===== src/rtl/periph_hs_rx_fifo.sv =====
// Receive side of the CPU-to-peripheral 4-phase send/ack link.
// Each send high phase captures one word into a show-ahead FIFO drained by local logic.
module periph_hs_rx_fifo #(
    parameter int DATA_W      = 2,
    parameter int DEPTH       = 4,
    parameter int SYNC_STAGES = 2
) (
    input  logic                         clk1,
    input  logic                         rst1,
    input  logic                         send,
    input  logic [DATA_W-1:0]            dataInput,
    output logic                         ack,
    input  logic                         rd_en,
    output logic [DATA_W-1:0]            rd_data,
    output logic                         rd_valid,
    output logic                         full,
    output logic [$clog2(DEPTH+1)-1:0]   count
);

    localparam int PTR_W = $clog2(DEPTH);
    localparam int CNT_W = $clog2(DEPTH+1);

    typedef enum logic {
        IDLE = 1'b0,
        ACK  = 1'b1
    } state_t;

    state_t             state_reg;
    state_t             state_next;
    logic               send_s;
    logic               wr_en;
    logic               pop;
    logic [PTR_W-1:0]   wr_ptr_reg;
    logic [PTR_W-1:0]   rd_ptr_reg;
    logic [CNT_W-1:0]   count_reg;
    logic [DATA_W-1:0]  mem [DEPTH];

    // Optional synchroniser chain on send; zero stages means same clock domain.
    generate
        if (SYNC_STAGES == 0) begin : g_nosync
            assign send_s = send;
        end else begin : g_sync
            logic [SYNC_STAGES-1:0] sync_reg;
            always_ff @(posedge clk1 or negedge rst1) begin
                if (!rst1) begin
                    sync_reg <= '0;
                end else begin
                    sync_reg[0] <= send;
                    for (int i = 1; i < SYNC_STAGES; i++) begin
                        sync_reg[i] <= sync_reg[i-1];
                    end
                end
            end
            assign send_s = sync_reg[SYNC_STAGES-1];
        end
    endgenerate

    assign full     = (count_reg == CNT_W'(DEPTH));
    assign rd_valid = (count_reg != '0);
    assign count    = count_reg;
    assign pop      = rd_en && rd_valid;
    assign ack      = (state_reg == ACK);

    always_ff @(posedge clk1 or negedge rst1) begin
        if (!rst1) begin
            state_reg <= IDLE;
        end else begin
            state_reg <= state_next;
        end
    end

    // A full FIFO holds the FSM in IDLE, so the producer simply waits for ack.
    always_comb begin
        state_next = state_reg;
        wr_en      = 1'b0;
        case (state_reg)
            IDLE: begin
                if (send_s && !full) begin
                    wr_en      = 1'b1;
                    state_next = ACK;
                end
            end
            ACK: begin
                if (!send_s) begin
                    state_next = IDLE;
                end
            end
            default: state_next = IDLE;
        endcase
    end

    always_ff @(posedge clk1 or negedge rst1) begin
        if (!rst1) begin
            wr_ptr_reg <= '0;
            rd_ptr_reg <= '0;
            count_reg  <= '0;
        end else begin
            if (wr_en) begin
                wr_ptr_reg <= wr_ptr_reg + PTR_W'(1);
            end
            if (pop) begin
                rd_ptr_reg <= rd_ptr_reg + PTR_W'(1);
            end
            case ({wr_en, pop})
                2'b10:   count_reg <= count_reg + CNT_W'(1);
                2'b01:   count_reg <= count_reg - CNT_W'(1);
                default: count_reg <= count_reg;
            endcase
        end
    end

    always_ff @(posedge clk1) begin
        if (wr_en) begin
            mem[wr_ptr_reg] <= dataInput;
        end
    end

    // Head is masked while empty so stale storage never shows on rd_data.
    assign rd_data = rd_valid ? mem[rd_ptr_reg] : '0;

endmodule


===== config.mk =====
export PLATFORM = ihp-sg13g2
export DESIGN_NAME = periph_hs_rx_fifo
export DESIGN_NICKNAME = d
export VERILOG_FILES = /design/src/rtl/periph_hs_rx_fifo.sv
export SDC_FILE = /design/constraint.sdc
export NUM_CORES = 1
export LEC_CHECK = 0
export BUFFER_PORTS_ARGS = -buffer_cell sg13g2_buf_4
export CAP_MARGIN = 20
export CORE_AREA = 18 18 81 84
export CTS_CLUSTER_DIAMETER = 150
export DETAILED_ROUTE_END_ITERATION = 12
export DIE_AREA = 0 0 99 102
export SYNTH_ARGS = -nofsm -noshare
export SYNTH_HDL_FRONTEND = slang
export SYNTH_SLANG_ARGS = --single-unit

===== constraint.sdc =====
create_clock -name clk1 -period 2.3 [get_ports clk1]
set_input_delay 0.46 -clock clk1 [delete_from_list [all_inputs] [get_ports clk1]]
set_output_delay 0.46 -clock clk1 [all_outputs]
set_load 0.1 [all_outputs]

# After elaboration in Yosys (flattened, before gate mapping)
# Memories as Yosys holds them, arrays and structs flattened.
# Index checks and enable logic that the tools add are counted.
[totals]
register_bits = 10
ram_bits = 8
in_bits = 6
out_inout_bits = 8
word_cells = 27
memories = 1
[op_classes]
n_addsub = 4
eq_ne = 3
mux = 8
bitwise_logic = 1
n_reduce_logical = 5
[memory_table]
columns = ["memory", "depth", "word_bits", "rd", "rd_clocked_by_memory_dff", "write_ports", "line", "source"]
rows = [
  ["mem", 4, 2, 1, 0, 1, "36", "logic [DATA_W-1:0] mem [DEPTH];"],
]
[op_table]
columns = ["operator", "n"]
rows = [
  ["$pmux W3 S2", 1],
  ["$mux W1", 5],
  ["$add A2 B1 Y2 const B", 2],
  ["$add A3 B1 Y3 const B", 1],
  ["$eq A3 B3 Y1 const B", 1],
  ["$reduce_bool A3 Y1", 1],
  ["$sub A3 B1 Y3 const B", 1],
  ["$eq A2 B1 Y1 const B", 1],
  ["$eq A2 B2 Y1 const B", 1],
  ["$logic_and A1 B1 Y1", 2],
  ["$mux W2", 1],
  ["$pmux W1 S2", 1],
  ["$reduce_bool A2 Y1", 1],
  ["$logic_not A1 Y1", 1],
  ["$not A1 Y1", 1],
]

# Depth between registers and ports, before layout
[depth]
depth_word = 7
ltp_mapped = 5
ltp_nobuf = 5

# Least setup slack after synthesis
# No wires, ideal clock.
[synth_timing]
kind = "flip-flop to output port"
startpoint = "register count_reg[0], in the netlist count[0]"
endpoint = "output port rd_data[0]"
arrival_time_ps = 1337
required_time_ps = 1840
setup_slack_ps = 503
path_stages_with_launch = 3
n_path_buf = 0
path_cell_list = "dfrbpq_1 > nor3_1 > nor2b_1"
[synth_between]
elab_chain_cells = 2
[synth_rtl]
columns = ["item", "line", "source"]
rows = [
  ["start, declared", "35", "logic [CNT_W-1:0] count_reg;"],
  ["start signal, assigned", "105", "2'b10: count_reg <= count_reg + CNT_W'(1);"],
  ["start signal, assigned", "106", "2'b01: count_reg <= count_reg - CNT_W'(1);"],
  ["start signal, assigned", "107", "default: count_reg <= count_reg;"],
  ["$reduce_bool A3 Y1", "59", "assign rd_valid = (count_reg != '0);"],
  ["$mux W2", "119", "assign rd_data = rd_valid ? mem[rd_ptr_reg] : '0;"],
  ["end, declared", "14", "output logic [DATA_W-1:0] rd_data,"],
]
# No other way between the ends.

# Final worst setup path
[layout_timing]
startpoint = "register count_reg[0], in the netlist count[0]"
endpoint = "output port rd_valid"
[layout_between]
elab_chain_cells = 1
[layout_rtl]
columns = ["item", "line", "source"]
rows = [
  ["$reduce_bool A3 Y1", "59", ""],
  ["end, declared", "15", "output logic rd_valid,"],
]
# No other way between the ends.

==> summary.txt <==
Status
  – Status: finished clean

Route
  – DR iter-0 viols: 56
  – Drc violations: 0
  – Routed Antenna Nets: 0
  – Vias: between 500 and 600
  – Final wirelength: ~2200 um
  – DR pass1 iterations: 3
  – WL/cell: between 20 and 25 um
  – Vias/cell: 5.57

Clocking
  – CTS clk-pin slew, worst paths: 60 ps
  – # Post-CTS Setup Buffers: 0
  – Post-CTS sizing: 0
  – CTS tree: done
  – CTS root buffer: buf_2
  – CTS buffer count: 5
  – CTS sink cnt: 18
  – CTS Buffer Depth: 2
  – H-tree levels: 2
  – CTS Hold Bufs: 0
  – Skew-Pair Late Insertion Delay: ~200 ps

Floorplanning
  – Initial core utilization: 0.371
  – Core area: 4010 um^2
  – Die area: approximately 10000 um^2
  – Die Y: roughly 100 um
  – Die X: between 90 and 100 um
  – FP Rows: 17
  – Ports: 14
  – # Taps: 0

Logic synthesis
  – Cell Area, Synth: 1490 um^2
  – Yosys warnings: 1
  – Post-synthesis sequential area ratio: 0.592
  – Post-Syn Instances: 66
  – Mean Syn Cell Area: roughly 23 um^2
  – Register bit count reported by yosys: 18
  – Synth cell types: 22

Place
  – Post-DP HPWL: 1730 um
  – Number of I/O port buffers: 13
  – RePlAce Congestion: around 0.45

Min path
  – Min-delay src: g_sync.sync_reg[0]$_DFF_PN0_
  – HP Class: flip-flop to flip-flop
  – Hold Path Stages: 0

STA
  – Setup TNS after final layout: 0 ps
  – Final Max Slew Viols: 0
  – Final setup viols: 0
  – Worst rel slew slack: 0.885
  – Tcrit/Tclk final: 0.639
  – Unrepaired setup endpoints after global routing: false
  – Final hold vios: 0
  – Peak Freq: 680 MHz
  – Slew @ Worst Pin: roughly 290 ps
  – Fin Hold WS: 205 ps
  – Tmin final: about 1500 ps
  – Max-fanout violation count: 0
  – Skew final: 6.36 ps

Cells and area
  – Syn-to-layout area delta: 20.8%
  – Max FFs per register: 8
  – Ant. Diodes: 0
  – Proportion of layout cells with a drive suffix above 1: 0.221
  – # nets final: about 100
  – Most frequent cells in the layout: 18 x dfrbpq_1, 13 x buf_4, 8 x mux2_1, 8 x tiehi
  – Most common cell after layout, fill and taps aside: dfrbpq_1

Flow run
  – Max_cap viols: 0

Worst setup path
  – Setup CP Type: flip-flop to output pin
  – Critical path peak fanout: 8
  – Worst setup SP type: flip-flop
  – Max incr delay on CP: around 230 ps
  – Crit-path slowest cell: nor3_1
  – Setup crit end: rd_valid
  – RR Startpoint: count[0]$_DFFE_PN0P_
  – Worst setup startpoint: count[0]$_DFFE_PN0P_
  – Flop-to-flop setup slack: around 1200 ps
  – Data required time of the worst path: 1840 ps
  – R2r endpoint: mem[0][1]$_DFFE_PP_
  – Reg2Reg Depth: 6
  – CP Capture Type: output pin
  – Critical path cell sequence: buf_1 -> nor3_1 -> inv_1 -> buf_4
  – Crit path DAT: 1010 ps

GRT
  – Initial antenna violation count: 0
  – Most crowded layer after global routing: Metal2
  – First-pass GRT wire length: about 3800 um
  – Metal3 GRT Util: 0.0520
  – GR Metal2 Demand/Resource: 0.103
  – Largest net degree at the start of global routing: 9
  – GR Overflow Total: 0
  – Metal4 GRT Util: 0
  – Vias in the first global route: just under 600
  – GRT Util Overall: 0.0374

Power
  – Power per cell area: around 690 nW/um^2
  – Int Power: slightly above 800 uW
  – Clock share of power: 0.096
  – Leakage: roughly 150 nW
  – Comb power frac: 0.376
  – Seq pwr share: 0.527
  – Net Sw Power: 411 uW
  – Maximum vdd ir drop: roughly 5.3 mV
  – Sw Ratio: 0.332
how the worst min path moves through the flow:
stage	to	slack (ps)
final	g_sync.sync_reg[1]$_DFF_PN0_	200
after global routing	g_sync.sync_reg[1]$_DFF_PN0_	210
after CTS	g_sync.sync_reg[1]$_DFF_PN0_	210
after detailed placement	g_sync.sync_reg[1]$_DFF_PN0_	190
after global placement	g_sync.sync_reg[1]$_DFF_PN0_	190
after floorplan	g_sync.sync_reg[1]$_DFF_PN0_	180
logic make-up (layout without fill, tap and decap cells):
family / after synthesis / in the layout / share of synthesized area
AND/OR/NAND/NOR: 21 / 21 / 0.134
flip-flops: 18 / 18 / 0.592
multiplexers: 11 / 11 / 0.162
AO/OA/AOI/OAI: 7 / 7 / 0.0475
XOR/XNOR: 5 / 5 / 0.0487
buffers and inverters: 3 / 25 / 0.0110
other: 1 / 8 / 0.00487
synth_stat cells:
master	instances	area (um^2)
and4_1	1	14.5
nor2_1	2	14.5
a22oi_1	1	10.8
a21oi_2	1	14.5
xnor2_1	3	43.5
nand2b_2	1	14.5
nand3_1	2	18.1
xor2_1	2	29.0
nand2_1	4	29.0
mux2_2	1	20.0
mux4_1	2	76.2
nand2b_1	3	27.2
mux2_1	8	145
dfrbpq_1	18	882
nor3_1	2	18.1
nor2b_1	3	27.2
a21oi_1	3	27.2
nor4_1	1	10.9
inv_1	3	16.3
o21ai_1	2	18.1
nand3b_1	2	25.4
tiehi	1	7.26
per-layer routing:
metal / routed length [um] / part of all wire
Metal2: 1400 / 0.63
Metal3: 815 / 0.37
Metal4: 8 / 0.0036
Metal5: 0 / 0
stage by stage:
| step | cells | total power, mW | setup WS, ps | cell area (um^2) | utilization |
|---|---|---|---|---|---|
| 6_report | 95 | 1.24 | 830 | 1800 | 0.449 |
| 5_1_grt | 95 | 1.30 | 686 | 1800 | 0.449 |
| 4_1_cts | 95 | 1.25 | 814 | 1800 | 0.449 |
| 3_5_place_dp | 88 | 1.13 | 1040 | 1740 | 0.435 |
| 3_3_place_gp | 88 | 1.13 | 1070 | 1740 | 0.435 |
| 2_1_floorplan | 73 | 1.01 | 503 | 1540 | - |
cell type report:
type                       count  area [um^2]
fill                         246         2210
tie                            8         58.1
sequential                    18          882
inverter                       3         16.3
timing repair buffer          15          203
clock inverter                 2         10.9
clock buffer                   5         45.4
multi-input combinational     44          584
critical path: cells and delay by family (launching register included):
kind / cells / cell delay (ps)
AND/OR/NAND/NOR: 1 / 230
flip-flops: 1 / 190
buffers and inverters: 3 / 400
power groups by stage:
stage	Combinational (mW)	Clock [mW]	Sequential, mW
after detailed placement	0.469	0	0.664
after global placement	0.467	0	0.660
after global routing	0.494	0.140	0.667
after floorplan	0.309	0	0.703
final	0.467	0.119	0.654
after CTS	0.471	0.124	0.656
No activity file was read; power rests on OpenSTA's default activity.
